$ cat config.mk
export PLATFORM = ihp-sg13g2
export DESIGN_NAME = des_decrypt_iter
export DESIGN_NICKNAME = d
export VERILOG_FILES = /design/src/rtl/des_decrypt_iter.sv
export SDC_FILE = /design/constraint.sdc
export NUM_CORES = 1
export LEC_CHECK = 0
export CAP_MARGIN = 20
export CORE_MARGIN = 22
export CORE_UTILIZATION = 30
export DETAILED_ROUTE_END_ITERATION = 7
export DONT_BUFFER_PORTS = 1
export HOLD_SLACK_MARGIN = 0.06
export PLACE_DENSITY = 0.5
export SLEW_MARGIN = 5
export SYNTH_ARGS = -nofsm -noshare
export SYNTH_HDL_FRONTEND = slang
export SYNTH_SLANG_ARGS = --single-unit
$ cat constraint.sdc
create_clock -name clk -period 4.35 [get_ports clk]
set_input_delay 0.6525 -clock clk [delete_from_list [all_inputs] [get_ports clk]]
set_output_delay 0.6525 -clock clk [all_outputs]
set_load 0.05 [all_outputs]
$ cat src/rtl/des_decrypt_iter.sv
// Iterative DES decryption core.
// Ciphertext and key are captured in IDLE, run through IP, 16 Feistel rounds
// with subkeys K16..K1 (RPC rounds per clock), a final swap and inv_IP.
// Subkeys are produced on the fly by a right-rotating key schedule that starts
// from PC1(key), which is both C0D0 and C16D16.
// Ports:
//   clk, rst_n           clock, asynchronous active-low reset
//   in_valid / in_ready  input handshake; in_ready is high only in IDLE
//   key                  64-bit DES key (parity bits ignored)
//   data_in              64-bit ciphertext block
//   out_valid/out_ready  output handshake
//   data_out             64-bit plaintext, held while out_valid && !out_ready
module des_decrypt_iter #(
  parameter int unsigned RPC = 1
) (
  input  logic        clk,
  input  logic        rst_n,
  input  logic        in_valid,
  output logic        in_ready,
  input  logic [63:0] key,
  input  logic [63:0] data_in,
  output logic        out_valid,
  input  logic        out_ready,
  output logic [63:0] data_out
);

  if (!(RPC == 1 || RPC == 2 || RPC == 4 || RPC == 8 || RPC == 16)) begin : g_bad_rpc
    $error("des_decrypt_iter: RPC must be 1, 2, 4, 8 or 16");
  end

  // Tables use DES numbering: bit 1 is the MSB of the source vector.
  localparam int unsigned IP_T [64] = '{
    58, 50, 42, 34, 26, 18, 10, 2,  60, 52, 44, 36, 28, 20, 12, 4,
    62, 54, 46, 38, 30, 22, 14, 6,  64, 56, 48, 40, 32, 24, 16, 8,
    57, 49, 41, 33, 25, 17,  9, 1,  59, 51, 43, 35, 27, 19, 11, 3,
    61, 53, 45, 37, 29, 21, 13, 5,  63, 55, 47, 39, 31, 23, 15, 7};
  localparam int unsigned IPINV_T [64] = '{
    40, 8, 48, 16, 56, 24, 64, 32,  39, 7, 47, 15, 55, 23, 63, 31,
    38, 6, 46, 14, 54, 22, 62, 30,  37, 5, 45, 13, 53, 21, 61, 29,
    36, 4, 44, 12, 52, 20, 60, 28,  35, 3, 43, 11, 51, 19, 59, 27,
    34, 2, 42, 10, 50, 18, 58, 26,  33, 1, 41,  9, 49, 17, 57, 25};
  localparam int unsigned E_T [48] = '{
    32,  1,  2,  3,  4,  5,   4,  5,  6,  7,  8,  9,
     8,  9, 10, 11, 12, 13,  12, 13, 14, 15, 16, 17,
    16, 17, 18, 19, 20, 21,  20, 21, 22, 23, 24, 25,
    24, 25, 26, 27, 28, 29,  28, 29, 30, 31, 32,  1};
  localparam int unsigned P_T [32] = '{
    16,  7, 20, 21, 29, 12, 28, 17,   1, 15, 23, 26,  5, 18, 31, 10,
     2,  8, 24, 14, 32, 27,  3,  9,  19, 13, 30,  6, 22, 11,  4, 25};
  localparam int unsigned PC1_T [56] = '{
    57, 49, 41, 33, 25, 17,  9,   1, 58, 50, 42, 34, 26, 18,
    10,  2, 59, 51, 43, 35, 27,  19, 11,  3, 60, 52, 44, 36,
    63, 55, 47, 39, 31, 23, 15,   7, 62, 54, 46, 38, 30, 22,
    14,  6, 61, 53, 45, 37, 29,  21, 13,  5, 28, 20, 12,  4};
  localparam int unsigned PC2_T [48] = '{
    14, 17, 11, 24,  1,  5,   3, 28, 15,  6, 21, 10,
    23, 19, 12,  4, 26,  8,  16,  7, 27, 20, 13,  2,
    41, 52, 31, 37, 47, 55,  30, 40, 51, 45, 33, 48,
    44, 49, 39, 56, 34, 53,  46, 42, 50, 36, 29, 32};
  // Indexed by {box[2:0], row[1:0], col[3:0]}.
  localparam logic [3:0] SBOX [512] = '{
    14, 4,13, 1, 2,15,11, 8, 3,10, 6,12, 5, 9, 0, 7,  0,15, 7, 4,14, 2,13, 1,10, 6,12,11, 9, 5, 3, 8,
     4, 1,14, 8,13, 6, 2,11,15,12, 9, 7, 3,10, 5, 0, 15,12, 8, 2, 4, 9, 1, 7, 5,11, 3,14,10, 0, 6,13,
    15, 1, 8,14, 6,11, 3, 4, 9, 7, 2,13,12, 0, 5,10,  3,13, 4, 7,15, 2, 8,14,12, 0, 1,10, 6, 9,11, 5,
     0,14, 7,11,10, 4,13, 1, 5, 8,12, 6, 9, 3, 2,15, 13, 8,10, 1, 3,15, 4, 2,11, 6, 7,12, 0, 5,14, 9,
    10, 0, 9,14, 6, 3,15, 5, 1,13,12, 7,11, 4, 2, 8, 13, 7, 0, 9, 3, 4, 6,10, 2, 8, 5,14,12,11,15, 1,
    13, 6, 4, 9, 8,15, 3, 0,11, 1, 2,12, 5,10,14, 7,  1,10,13, 0, 6, 9, 8, 7, 4,15,14, 3,11, 5, 2,12,
     7,13,14, 3, 0, 6, 9,10, 1, 2, 8, 5,11,12, 4,15, 13, 8,11, 5, 6,15, 0, 3, 4, 7, 2,12, 1,10,14, 9,
    10, 6, 9, 0,12,11, 7,13,15, 1, 3,14, 5, 2, 8, 4,  3,15, 0, 6,10, 1,13, 8, 9, 4, 5,11,12, 7, 2,14,
     2,12, 4, 1, 7,10,11, 6, 8, 5, 3,15,13, 0,14, 9, 14,11, 2,12, 4, 7,13, 1, 5, 0,15,10, 3, 9, 8, 6,
     4, 2, 1,11,10,13, 7, 8,15, 9,12, 5, 6, 3, 0,14, 11, 8,12, 7, 1,14, 2,13, 6,15, 0, 9,10, 4, 5, 3,
    12, 1,10,15, 9, 2, 6, 8, 0,13, 3, 4,14, 7, 5,11, 10,15, 4, 2, 7,12, 9, 5, 6, 1,13,14, 0,11, 3, 8,
     9,14,15, 5, 2, 8,12, 3, 7, 0, 4,10, 1,13,11, 6,  4, 3, 2,12, 9, 5,15,10,11,14, 1, 7, 6, 0, 8,13,
     4,11, 2,14,15, 0, 8,13, 3,12, 9, 7, 5,10, 6, 1, 13, 0,11, 7, 4, 9, 1,10,14, 3, 5,12, 2,15, 8, 6,
     1, 4,11,13,12, 3, 7,14,10,15, 6, 8, 0, 5, 9, 2,  6,11,13, 8, 1, 4,10, 7, 9, 5, 0,15,14, 2, 3,12,
    13, 2, 8, 4, 6,15,11, 1,10, 9, 3,14, 5, 0,12, 7,  1,15,13, 8,10, 3, 7, 4,12, 5, 6,11, 0,14, 9, 2,
     7,11, 4, 1, 9,12,14, 2, 0, 6,10,13,15, 3, 5, 8,  2, 1,14, 7, 4,10, 8,13,15,12, 9, 0, 3, 5, 6,11};

  function automatic logic [63:0] ip_perm(input logic [63:0] x);
    logic [63:0] y;
    y = '0;
    for (int unsigned i = 0; i < 64; i++) y[6'(63 - i)] = x[6'(64 - IP_T[i])];
    return y;
  endfunction

  function automatic logic [63:0] inv_ip_perm(input logic [63:0] x);
    logic [63:0] y;
    y = '0;
    for (int unsigned i = 0; i < 64; i++) y[6'(63 - i)] = x[6'(64 - IPINV_T[i])];
    return y;
  endfunction

  function automatic logic [55:0] pc1_perm(input logic [63:0] x);
    logic [55:0] y;
    y = '0;
    for (int unsigned i = 0; i < 56; i++) y[6'(55 - i)] = x[6'(64 - PC1_T[i])];
    return y;
  endfunction

  function automatic logic [47:0] pc2_perm(input logic [55:0] x);
    logic [47:0] y;
    y = '0;
    for (int unsigned i = 0; i < 48; i++) y[6'(47 - i)] = x[6'(56 - PC2_T[i])];
    return y;
  endfunction

  function automatic logic [31:0] f_func(input logic [31:0] r, input logic [47:0] k);
    logic [47:0] x;
    logic [31:0] s;
    logic [31:0] y;
    logic [5:0]  six;
    x = '0;
    for (int unsigned i = 0; i < 48; i++) x[6'(47 - i)] = r[5'(32 - E_T[i])];
    x = x ^ k;
    s = '0;
    for (int unsigned b = 0; b < 8; b++) begin
      six = x[47:42];
      x   = x << 6;
      s   = {s[27:0], SBOX[{3'(b), six[5], six[0], six[4:1]}]};
    end
    y = '0;
    for (int unsigned i = 0; i < 32; i++) y[5'(31 - i)] = s[5'(32 - P_T[i])];
    return y;
  endfunction

  function automatic logic [63:0] des_round(input logic [63:0] lr, input logic [47:0] k);
    return {lr[31:0], lr[63:32] ^ f_func(lr[31:0], k)};
  endfunction

  // The rotation before round r undoes the encryption left shift of round r+1,
  // so single-bit steps fall before rounds 15, 8 and 1.
  function automatic logic [1:0] rot_amount(input logic [4:0] r);
    if (r == 5'd16) return 2'd0;
    if (r == 5'd15 || r == 5'd8 || r == 5'd1) return 2'd1;
    return 2'd2;
  endfunction

  function automatic logic [55:0] cd_rotr(input logic [55:0] cd, input logic [1:0] s);
    logic [27:0] c;
    logic [27:0] d;
    c = cd[55:28];
    d = cd[27:0];
    case (s)
      2'd1:    begin c = {c[0], c[27:1]};   d = {d[0], d[27:1]};   end
      2'd2:    begin c = {c[1:0], c[27:2]}; d = {d[1:0], d[27:2]}; end
      default: ;
    endcase
    return {c, d};
  endfunction

  typedef enum logic [1:0] {IDLE, RUN, DONE} state_t;

  state_t      state;
  logic [63:0] lr;        // {L, R}
  logic [55:0] cd;        // {C, D}
  logic [4:0]  cnt;
  logic [63:0] lr_n;
  logic [55:0] cd_n;
  logic [4:0]  rnd;
  logic [4:0]  cnt_step;
  logic        cnt_bad;

  always_comb begin
    lr_n = lr;
    cd_n = cd;
    rnd  = '0;
    for (int unsigned k = 0; k < RPC; k++) begin
      rnd  = 5'(5'd16 - cnt - 5'(k));
      cd_n = cd_rotr(cd_n, rot_amount(rnd));
      lr_n = des_round(lr_n, pc2_perm(cd_n));
    end
    cnt_step = cnt + 5'(RPC);
    cnt_bad  = (cnt >= 5'd16) || ((cnt & 5'(RPC - 1)) != 5'd0);
  end

  always_ff @(posedge clk or negedge rst_n) begin
    if (!rst_n) begin
      state     <= IDLE;
      in_ready  <= 1'b0;
      out_valid <= 1'b0;
      data_out  <= '0;
      cnt       <= '0;
      lr        <= '0;
      cd        <= '0;
    end else begin
      case (state)
        IDLE: begin
          in_ready <= 1'b1;
          if (in_valid && in_ready) begin
            lr       <= ip_perm(data_in);
            cd       <= pc1_perm(key);
            cnt      <= '0;
            in_ready <= 1'b0;
            state    <= RUN;
          end
        end
        RUN: begin
          if (cnt_bad) begin
            in_ready <= 1'b1;
            state    <= IDLE;
          end else begin
            lr  <= lr_n;
            cd  <= cd_n;
            cnt <= cnt_step;
            if (cnt_step == 5'd16) begin
              data_out  <= inv_ip_perm({lr_n[31:0], lr_n[63:32]});
              out_valid <= 1'b1;
              state     <= DONE;
            end
          end
        end
        DONE: begin
          if (out_ready) begin
            out_valid <= 1'b0;
            in_ready  <= 1'b1;
            state     <= IDLE;
          end
        end
        default: begin
          in_ready <= 1'b0;
          state    <= IDLE;
        end
      endcase
    end
  end

endmodule

# == Word-level counts from Yosys, hierarchy flattened ==
# Memory sizes are Yosys's and may differ from the RTL's.
# Cells that the tools add are included.
# totals
n_memories,8
output_inout_bits,66
regBits,193
rom_bits,16384
word_cells,113
# memory_table
memory,depth,word_bits,read_ports,rd_ports_with_merged_regs,wr,line,rtl
(name not given),512,4,1,0,0,119,"s = {s[27:0], SBOX[{3'(b), six[5], six[0], six[4:1]}]};"
(name not given),512,4,1,0,0,119,
(name not given),512,4,1,0,0,119,
(name not given),512,4,1,0,0,119,
(name not given),512,4,1,0,0,119,
(name not given),512,4,1,0,0,119,
+2 memories,n/a,n/a,n/a,n/a,n/a,n/a,
# classes
eq_ne,16
order_cmp,9
reduce_logical,12
n_mux,47
n_bitwise,11
add_sub_neg,2
# op_table
operator,count
64-bit 2-to-1 mux,2
64-bit case mux with 2 select lines,1
56-bit 2-to-1 mux,2
28-bit case mux with 2 select lines,2
56-bit case mux with 2 select lines,1
10-bit >= comparator (second input constant),8
4-bit 2-to-1 mux,16
48-bit bitwise XOR,1
9-bit inverter with 10-bit output,4
32-bit bitwise XOR,1
8-bit inverter with 10-bit output,2
2-bit 2-to-1 mux,8
5-bit by 4-bit equality test with 1-bit output (second input constant),2
5-bit equality test (second input constant),2
5-bit 2-to-1 mux,2
2-bit != test (second input constant),5
6-bit inverter with 10-bit output,1
7-bit inverter with 10-bit output,1
5-bit case mux with 2 select lines,1
1-bit 2-to-1 mux,9
3-bit AND reduction,3
4-bit AND reduction,2
2-bit case mux with 3 select lines,1
5-bit by 1-bit adder with 5-bit output (second input constant),1
15 further kinds,19

# == Depth between registers and ports, before layout ==
# Gate-level depths: netlist of the first run.
# logic_depth
depth_word,18
ltp_mapped,20
ltp_nobuf,11

# == Worst setup path after synthesis of the first run ==
# Ideal clock, no wire load.
# synth_timing
kind,register -> register
from,register cnt[1]
to,register lr[1]
n_path_buf,7
stages_incl_launch_ff,19
required_time_ps,4220
path_slack_ps,2049
setup_ps,130
t_arrival_ps,2170
path_cell_list,dfrbpq_1 > buf_16 > nor2_2 > buf_8 > a221oi_1 > buf_8 > nor2_2 > buf_8 > buf_16 > a221oi_1 > buf_4 > xor2_1 > buf_8 > nor2_2 > o21ai_1 > nand4_1 > a221oi_1 > xor2_1 > a22oi_1
# synth_via
elab_chain_len,18
elab_cells_between_ends,27
# synth_rtl
item,line,rtl
start: declaration,156,logic [4:0] cnt;
start signal: assignment,204,cnt <= cnt_step;
5-bit subtractor,168,rnd = 5'(5'd16 - cnt - 5'(k));
5-bit by 4-bit equality test with 1-bit output,134,if (r == 5'd15 || r == 5'd8 || r == 5'd1) return 2'd1;
1-bit logical OR (2 in series),134,
1-bit 2-to-1 mux (2 in series),134,
2-bit 2-to-1 mux,135,return 2'd2;
2-bit 2-to-1 mux,134,
2-bit equality test / 2-bit by 1-bit equality test with 1-bit output (equally long branches),143,case (s)
28-bit case mux with 2 select lines,143,
48-bit bitwise XOR,114,x = x ^ k;
6-bit inverter with 10-bit output (not written as such),119,
memory 512 x 4 bit,n/a,
4-bit 2-to-1 mux (not written as such) (2 in series),119,
32-bit bitwise XOR,127,"return {lr[31:0], lr[63:32] ^ f_func(lr[31:0], k)};"
64-bit 2-to-1 mux,198,if (cnt_bad) begin
64-bit case mux with 2 select lines,186,case (state)
end signal: assignment,190,lr <= ip_perm(data_in);
end signal: assignment,202,lr <= lr_n;
end: declaration,154,logic [63:0] lr;
# Parallel ways exist; a longest one is shown, timed or not. The select of a mux whose other input is x is not followed.
# A chain may end at the register's enable or synchronous reset.

# == Worst setup path after layout of the first run ==
# layout_timing
from,register cnt[0]
to,register data_out[56]
# layout_via
elab_chain_len,16
elab_cells_between_ends,27
# layout_rtl
item,line,rtl
5-bit subtractor,168,
5-bit by 4-bit equality test with 1-bit output,134,
1-bit logical OR (2 in series),134,
1-bit 2-to-1 mux (2 in series),134,
2-bit 2-to-1 mux,135,
2-bit 2-to-1 mux,134,
2-bit equality test / 2-bit by 1-bit equality test with 1-bit output (equally long branches),143,
28-bit case mux with 2 select lines,143,
48-bit bitwise XOR,114,
9-bit inverter with 10-bit output (not written as such),119,
memory 512 x 4 bit,n/a,
4-bit 2-to-1 mux (not written as such) (2 in series),119,
32-bit bitwise XOR,127,
end signal: assignment,206,"data_out <= inv_ip_perm({lr_n[31:0], lr_n[63:32]});"
end: declaration,24,output logic [63:0] data_out
# Parallel ways exist; a longest one is shown, timed or not. The select of a mux whose other input is x is not followed.

==> metrics.json, run 1 <==
{
  "netlist.top_cell.by_area": {"value": "sg13g2_dfrbpq_1"},
  "die-height": {"value": 367, "unit": "um"},
  "post_cts.repair.setup_buffers": {"value": 0},
  "mappedNetlistArea": {"value": 31300, "unit": "um2"},
  "detailroute.via_count": {"value": 17700},
  "nNetsFinal": {"value": 2508},
  "cap_violations": {"value": 0},
  "finalWorstPathRequiredPeriod": {"value": 3.76, "unit": "ns"},
  "cts_tree": {"value": "done"},
  "report.final.hold_viol_count": {"value": 0},
  "clock_skew": {"value": 0.00827, "unit": "ns"},
  "result_of_the_run": {"value": "finished with violations"},
  "critical_path_cell_by_cell": {"value": "buf_1 -> and4_1 -> a221oi_1 -> nor2_2 -> buf_1 -> buf_1 -> buf_1 -> a221oi_1 -> xnor2_1 -> buf_1 -> nor2_1 -> a22oi_1 -> o21ai_1 -> a221oi_1 -> a21o_1 -> nand3_1"},
  "postSynthNetCount": {"value": 2557},
  "detail_route.wirelength": {"value": 92800, "unit": "um"},
  "synth.most_common_cell": {"value": "sg13g2_o21ai_1"},
  "placement.io_buffers": {"value": 0},
  "gp_congestion": {"value": 0.508},
  "crit_slowest_cell": {"value": "sg13g2_a221oi_1"},
  "dp.final_hpwl": {"value": 74600, "unit": "um"},
  "cpPeakStageDelay": {"value": 0.56, "unit": "ns"},
  "remaining_drc_errors": {"value": 0},
  "ant_diodes": {"value": 0},
  "synth_cells": {"value": 2425},
  "design.die.area": {"value": 135000, "unit": "um2"},
  "n_tap_cell": {"value": 0},
  "synth_area_leaders": {"value": "sg13g2_dfrbpq_1 30%, sg13g2_o21ai_1 8.8%, sg13g2_nand2_1 6.3%"},
  "ys_dominant_reg_cell": {"value": "sg13g2_dfrbpq_1"},
  "worst_path_most_repeated_cell": {"value": "sg13g2_buf_1"},
  "cts_buffer_depth": {"value": 3},
  "setup-tns-final": {"value": 0, "unit": "ns"},
  "num_io_pins": {"value": 198},
  "final_report_max_slew_violation_count": {"value": 0},
  "worst_skew_pair.late_latency": {"value": 0.31, "unit": "ns"},
  "worst-slew-pin-transition": {"value": 0.819, "unit": "ns"},
  "synth_cell_type_count": {"value": 33},
  "chipWidth": {"value": 367, "unit": "um"},
  "grt_use_total": {"value": 0.0890},
  "initialDrtViolationCount": {"value": 1153},
  "failing_checks": {"value": "max-fanout violations"},
  "grt_start_max_net_pins": {"value": 194},
  "synth_commonest_cells": {"value": "304 x sg13g2_o21ai_1, 270 x sg13g2_nand2_1, 213 x sg13g2_buf_1"},
  "cts_bufs_inserted": {"value": 49},
  "path_max_fanout": {"value": 8},
  "worstPathRequired": {"value": 4.54, "unit": "ns"},
  "drt-vias-per-instance": {"value": 7.44},
  "setup_repair_after_global_routing_missed_its_margin": {"value": "no"},
  "min-delay-path-class": {"value": "reg -> reg"},
  "root_buffer": {"value": "sg13g2_buf_16"},
  "wire_length_of_the_first_global_routing_pass": {"value": 133000, "unit": "um"},
  "layout.filler_cells": {"value": 6999},
  "clock.fmax": {"value": 266, "unit": "MHz"},
  "startpoint_type": {"value": "flop"},
  "setup_violating_endpoint_count_in_the_final_report": {"value": 0},
  "post_route_cells_drive_above_1_share": {"value": 0.0257},
  "placementRows": {"value": 85},
  "wl_per_cell": {"value": 39.1, "unit": "um"},
  "route.antenna.remaining_nets": {"value": 0},
  "yosysWarnings": {"value": 1},
  "areaGrowthSynthToFinish": {"value": 2.41, "unit": "%"},
  "antenna_violations_before_repair": {"value": 1},
  "path_clk_slew": {"value": 0.03, "unit": "ns"},
  "area_inside_the_core_boundary": {"value": 104000, "unit": "um2"},
  "synth_largest_type_area_fraction": {"value": 0.302},
  "timing.setup.critical_path_class": {"value": "reg -> reg"},
  "postCtsHoldBufs": {"value": 0},
  "register_area": {"value": 9450, "unit": "um2"},
  "timing.max_slew.rel_slack": {"value": 0.673},
  "number_of_global_route_vias_before_repair": {"value": 16900},
  "grt_remaining_overflow": {"value": 0},
  "cp_data_arrival_time": {"value": 3.95, "unit": "ns"},
  "multi_input_comb_area": {"value": 17900, "unit": "um2"},
  "tritoncts_num_sinks": {"value": 193},
  "synth-seq-area-share": {"value": 0.302},
  "dr.pass1.iters": {"value": 4},
  "drv_fanout": {"value": 1},
  "yosys_register_bits": {"value": 193},
  "initial_core_util": {"value": 0.302},
  "cts_resized": {"value": 0},
  "syn_avg_cell_area": {"value": 12.9, "unit": "um2"},
  "crit_share_post_route": {"value": 0.865},
  "htree_num_levels": {"value": 5},
  "critPathCaptureType": {"value": "flop"}
}
## final timing paths
check,start,to,slack (ns),cells past startpoint
max in group asynchronous,rst_n,data_out[54]$_DFFE_PN0P_,3.45,0
worst min register to register,lr[33]$_DFFE_PN0P_,lr[33]$_DFFE_PN0P_,0.29,2
min in group asynchronous,rst_n,cd[5]$_DFFE_PN0P_,0.52,0
worst max register to register,cnt[0]$_DFFE_PN0P_,data_out[56]$_DFFE_PN0P_,0.59,16
worst max-delay path,cnt[0]$_DFFE_PN0P_,data_out[56]$_DFFE_PN0P_,0.59,16
worst min-delay path,lr[33]$_DFFE_PN0P_,lr[33]$_DFFE_PN0P_,0.29,2
## cell usage in the layout (no fill, tap or decap), types with 36 or more instances in the layout
master and instances:
sg13g2_buf_1 282, sg13g2_buf_16 49, sg13g2_mux2_1 60, sg13g2_xor2_1 36, sg13g2_or3_1 41, sg13g2_a21oi_1 147
sg13g2_inv_1 54, sg13g2_nor3_1 125, sg13g2_nor2_1 192, sg13g2_nand3_1 103, sg13g2_xnor2_1 88, sg13g2_nand2_1 270
sg13g2_dfrbpq_1 193, sg13g2_a22oi_1 48, sg13g2_nand4_1 55, sg13g2_o21ai_1 304, sg13g2_and2_1 74, sg13g2_a221oi_1 118
## area by class of cell
class,count,share of cell area
Clock buffer,49,0.0694
Clock inverter,1,0.000170
Inverter,53,0.00901
Multi-Input combinational cell,1790,0.560
Sequential cell,193,0.295
Timing Repair Buffer,289,0.0659
## critical path, delay by kind of cell, from the launching register on
family          cells  cell delay (ns)
buf+inv             5             0.87
flops               1             0.20
simple gates        4             0.56
xor+xnor            1             0.48
compound gates      6             1.52
## flip-flops by register name, summed over array words and instances, names as in the netlist
signal     count
cnt            5
data_out      64
in_ready       1
lr            64
out_valid      1
state          2
cd            56
## logic make-up (layout without fill, tap and decap cells)
kind of cell	Yosys count	after routing	share of synthesized area
XOR/XNOR	124	124	0.0576
AO/OA/AOI/OAI	645	645	0.214
flip-flops	193	193	0.302
buffers and inverters	442	392	0.124
AND/OR/NAND/NOR	960	960	0.267
multiplexers	61	61	0.0360
## metal layers
| layer | wire, um | GRT usage |
|---|---|---|
| Metal2 | 44200 | 0.209 |
| Metal3 | 44100 | 0.150 |
| Metal4 | 4230 | 0.00165 |
| Metal5 | 251 | 0.000561 |
## stage by stage
step	instance area, um2	utilization	instances	worst slack [ns]	hold slack, ns
after floorplan	31300	-	2425	2.05	0.271
after global placement	29800	0.288	2325	0.709	0.283
after detailed placement	29800	0.288	2325	0.627	0.286
after CTS	32000	0.309	2375	0.658	0.293
after global routing	32000	0.309	2375	0.336	0.309
final	32000	0.309	2375	0.588	0.293
Power of run 1 is left out: the tool's default activity adds up to more than one toggle a clock period on the data nets, which glitch-free logic cannot reach.
==> run 2, diff against run 1 <==
CTS_BUF_LIST = sg13g2_buf_4 sg13g2_buf_8   (was not set)
MAX_ROUTING_LAYER = Metal4   (was not set)
clock period = 3.8 ns   (was 4.35 ns; I/O delays follow)
==> metrics.json, run 2 (synthesis gave the netlist of run 1 again) <==
{
  "result_of_the_run": {"value": "finished with violations"},
  "failing_checks": {"value": "max-fanout violations"},
  "initial_core_util": {"value": 0.302, "change": "unchanged"},
  "placementRows": {"value": 85, "change": "unchanged"},
  "placement.io_buffers": {"value": 0, "change": "unchanged"},
  "ant_diodes": {"value": 0, "change": "unchanged"},
  "design.die.area": {"value": 135000, "unit": "um2", "change": "unchanged"},
  "remaining_drc_errors": {"value": 0, "change": "unchanged"},
  "cp_data_arrival_time": {"value": 3.53, "unit": "ns", "change": "-0.42 ns"},
  "path_clk_slew": {"value": 0.03, "unit": "ns", "change": "about the same"},
  "clock.fmax": {"value": 301, "unit": "MHz", "change": "+13%"},
  "worst_skew_pair.late_latency": {"value": 0.35, "unit": "ns", "change": "+0.04 ns"},
  "setup-tns-final": {"value": 0, "unit": "ns", "change": "unchanged"},
  "critical_path_cell_by_cell": {"value": "buf_1 -> nor2b_1 -> a221oi_1 -> nor2_2 -> buf_1 -> buf_1 -> a221oi_1 -> xnor2_1 -> buf_1 -> nor3_1 -> o21ai_1 -> a21oi_1 -> nor2_1 -> mux2_1 -> nor4_1"},
  "chipWidth": {"value": 367, "unit": "um", "change": "unchanged"},
  "clock_skew": {"value": 0.0187, "unit": "ns", "change": "+0.0104 ns"},
  "timing.max_slew.rel_slack": {"value": 0.724, "change": "+0.0508"},
  "critPathCaptureType": {"value": "flop"},
  "final-instance-count-excl-fill": {"value": 2407, "change": "+1.3%"},
  "wl_per_cell": {"value": 38.8, "unit": "um", "change": "-0.66%"},
  "worst_path_most_repeated_cell": {"value": "sg13g2_buf_1"},
  "timing.setup.critical_path_class": {"value": "reg -> reg"},
  "setup_repair_after_global_routing_missed_its_margin": {"value": "no"},
  "post_cts.repair.setup_buffers": {"value": 0, "change": "unchanged"},
  "finalWorstPathRequiredPeriod": {"value": 3.33, "unit": "ns", "change": "-0.435 ns"},
  "nNetsFinal": {"value": 2540, "change": "+1.3%"},
  "wire_length_of_the_first_global_routing_pass": {"value": 134000, "unit": "um", "change": "+0.93%"},
  "grt_remaining_overflow": {"value": 0, "change": "unchanged"},
  "cts_buffer_depth": {"value": 3, "change": "unchanged"},
  "crit_share_post_route": {"value": 0.876, "change": "+0.0107"},
  "final_report_max_slew_violation_count": {"value": 0, "change": "unchanged"},
  "path_max_fanout": {"value": 8, "change": "unchanged"},
  "largest_registers_ranked_by_flip_flop_count": {"value": "data_out: 64 flops, lr: 64 flops, cd: 56 flops"},
  "cap_violations": {"value": 0, "change": "unchanged"},
  "gp_congestion": {"value": 0.644, "change": "+27%"},
  "grt_use_total": {"value": 0.124, "change": "+0.0345"},
  "grt_start_max_net_pins": {"value": 194, "change": "unchanged"},
  "worst-slew-pin-transition": {"value": 0.692, "unit": "ns", "change": "-0.127 ns"},
  "route.antenna.remaining_nets": {"value": 0, "change": "unchanged"},
  "htree_num_levels": {"value": 5, "change": "unchanged"},
  "final_cell_mix": {"value": "315 x sg13g2_buf_1, 304 x sg13g2_o21ai_1, 270 x sg13g2_nand2_1"},
  "number_of_global_route_vias_before_repair": {"value": 17200, "change": "+1.6%"},
  "min-delay-path-class": {"value": "reg -> reg"},
  "cts_resized": {"value": 0, "change": "unchanged"},
  "startpoint_type": {"value": "flop"},
  "antenna_violations_before_repair": {"value": 0, "change": "-1"},
  "crit_slowest_cell": {"value": "sg13g2_xnor2_1"},
  "areaGrowthSynthToFinish": {"value": -0.261, "unit": "%"},
  "cts_tree": {"value": "done"},
  "cpPeakStageDelay": {"value": 0.55, "unit": "ns", "change": "about the same"},
  "detail_route.wirelength": {"value": 93500, "unit": "um", "change": "+0.68%"},
  "report.final.hold_viol_count": {"value": 0, "change": "unchanged"},
  "dp.final_hpwl": {"value": 75400, "unit": "um", "change": "+1.1%"},
  "tritoncts_num_sinks": {"value": 193, "change": "unchanged"},
  "die-height": {"value": 367, "unit": "um", "change": "unchanged"},
  "setup_violating_endpoint_count_in_the_final_report": {"value": 0, "change": "unchanged"},
  "area_inside_the_core_boundary": {"value": 104000, "unit": "um2", "change": "unchanged"},
  "dr.pass1.iters": {"value": 5, "change": "+1"},
  "most_common_library_cell_in_the_layout_ignoring_fill_and_taps": {"value": "sg13g2_buf_1"},
  "post_route_cells_drive_above_1_share": {"value": 0.0249, "change": "-0.000757"},
  "n_tap_cell": {"value": 0, "change": "unchanged"},
  "drv_fanout": {"value": 1, "change": "unchanged"},
  "root_buffer": {"value": "sg13g2_buf_8"},
  "place.detailed.instances": {"value": 2357, "change": "+1.4%"},
  "cts_bufs_inserted": {"value": 49, "change": "unchanged"},
  "worstPathRequired": {"value": 4.00, "unit": "ns", "change": "-0.54 ns"},
  "num_io_pins": {"value": 198, "change": "unchanged"},
  "detailroute.via_count": {"value": 17500, "change": "-0.99%"},
  "postCtsHoldBufs": {"value": 0, "change": "unchanged"},
  "drt-vias-per-instance": {"value": 7.26, "change": "-2.3%"},
  "initialDrtViolationCount": {"value": 1194, "change": "+3.6%"}
}
## run 2: layer usage
metal / track usage / wire [um] / up-vias
Metal3: 0.152 / 44700 / 643
Metal1: - / - / 8542
Metal2: 0.205 / 43800 / 8299
Metal4: 0.00618 / 4940 / 0
Metal5: - / 0 / -
## run 2: area by class of cell
cell class                 count  area, um2
clock inverter                 1       5.44
inverter                      53        288
timing repair buffer         321       2340
clock buffer                  49       1160
multi-input combinational   1790      17900
sequential                   193       9450
fill                        7109      72500
## run 2: worst paths after layout
kind	cells past startpoint	start	end	slack, ns
worst min-delay path	2	lr[37]$_DFFE_PN0P_	lr[37]$_DFFE_PN0P_	0.29
worst max register to register	15	cnt[0]$_DFFE_PN0P_	data_out[8]$_DFFE_PN0P_	0.47
worst max-delay path	15	cnt[0]$_DFFE_PN0P_	data_out[8]$_DFFE_PN0P_	0.47
min in group asynchronous	0	rst_n	cd[24]$_DFFE_PN0P_	0.39
worst min register to register	2	lr[37]$_DFFE_PN0P_	lr[37]$_DFFE_PN0P_	0.29
max in group asynchronous	0	rst_n	data_out[54]$_DFFE_PN0P_	3.08
## run 2: metrics by stage
step / setup slack (ns) / hold slack (ns) / util / area (um2)
after detailed placement: 0.480 / 0.287 / 0.290 / 30000
final: 0.473 / 0.293 / 0.301 / 31200
after global placement: 0.523 / 0.283 / 0.290 / 30000
after global routing: 0.203 / 0.223 / 0.301 / 31200
after floorplan: 1.50 / 0.271 / - / 31300
after CTS: 0.450 / 0.222 / 0.301 / 31200
## run 2: worst max-delay path: cells and delay by family, from the launching register on
kind | cells | cell delay (ns)
AOI/OAI and AO/OA | 4 | 0.95
buffers and inverters | 4 | 0.68
and+or+nand+nor | 5 | 0.59
xor gates and xnor gates | 1 | 0.55
DFF | 1 | 0.22
muxes | 1 | 0.20
Power of run 2 is left out for the same reason.
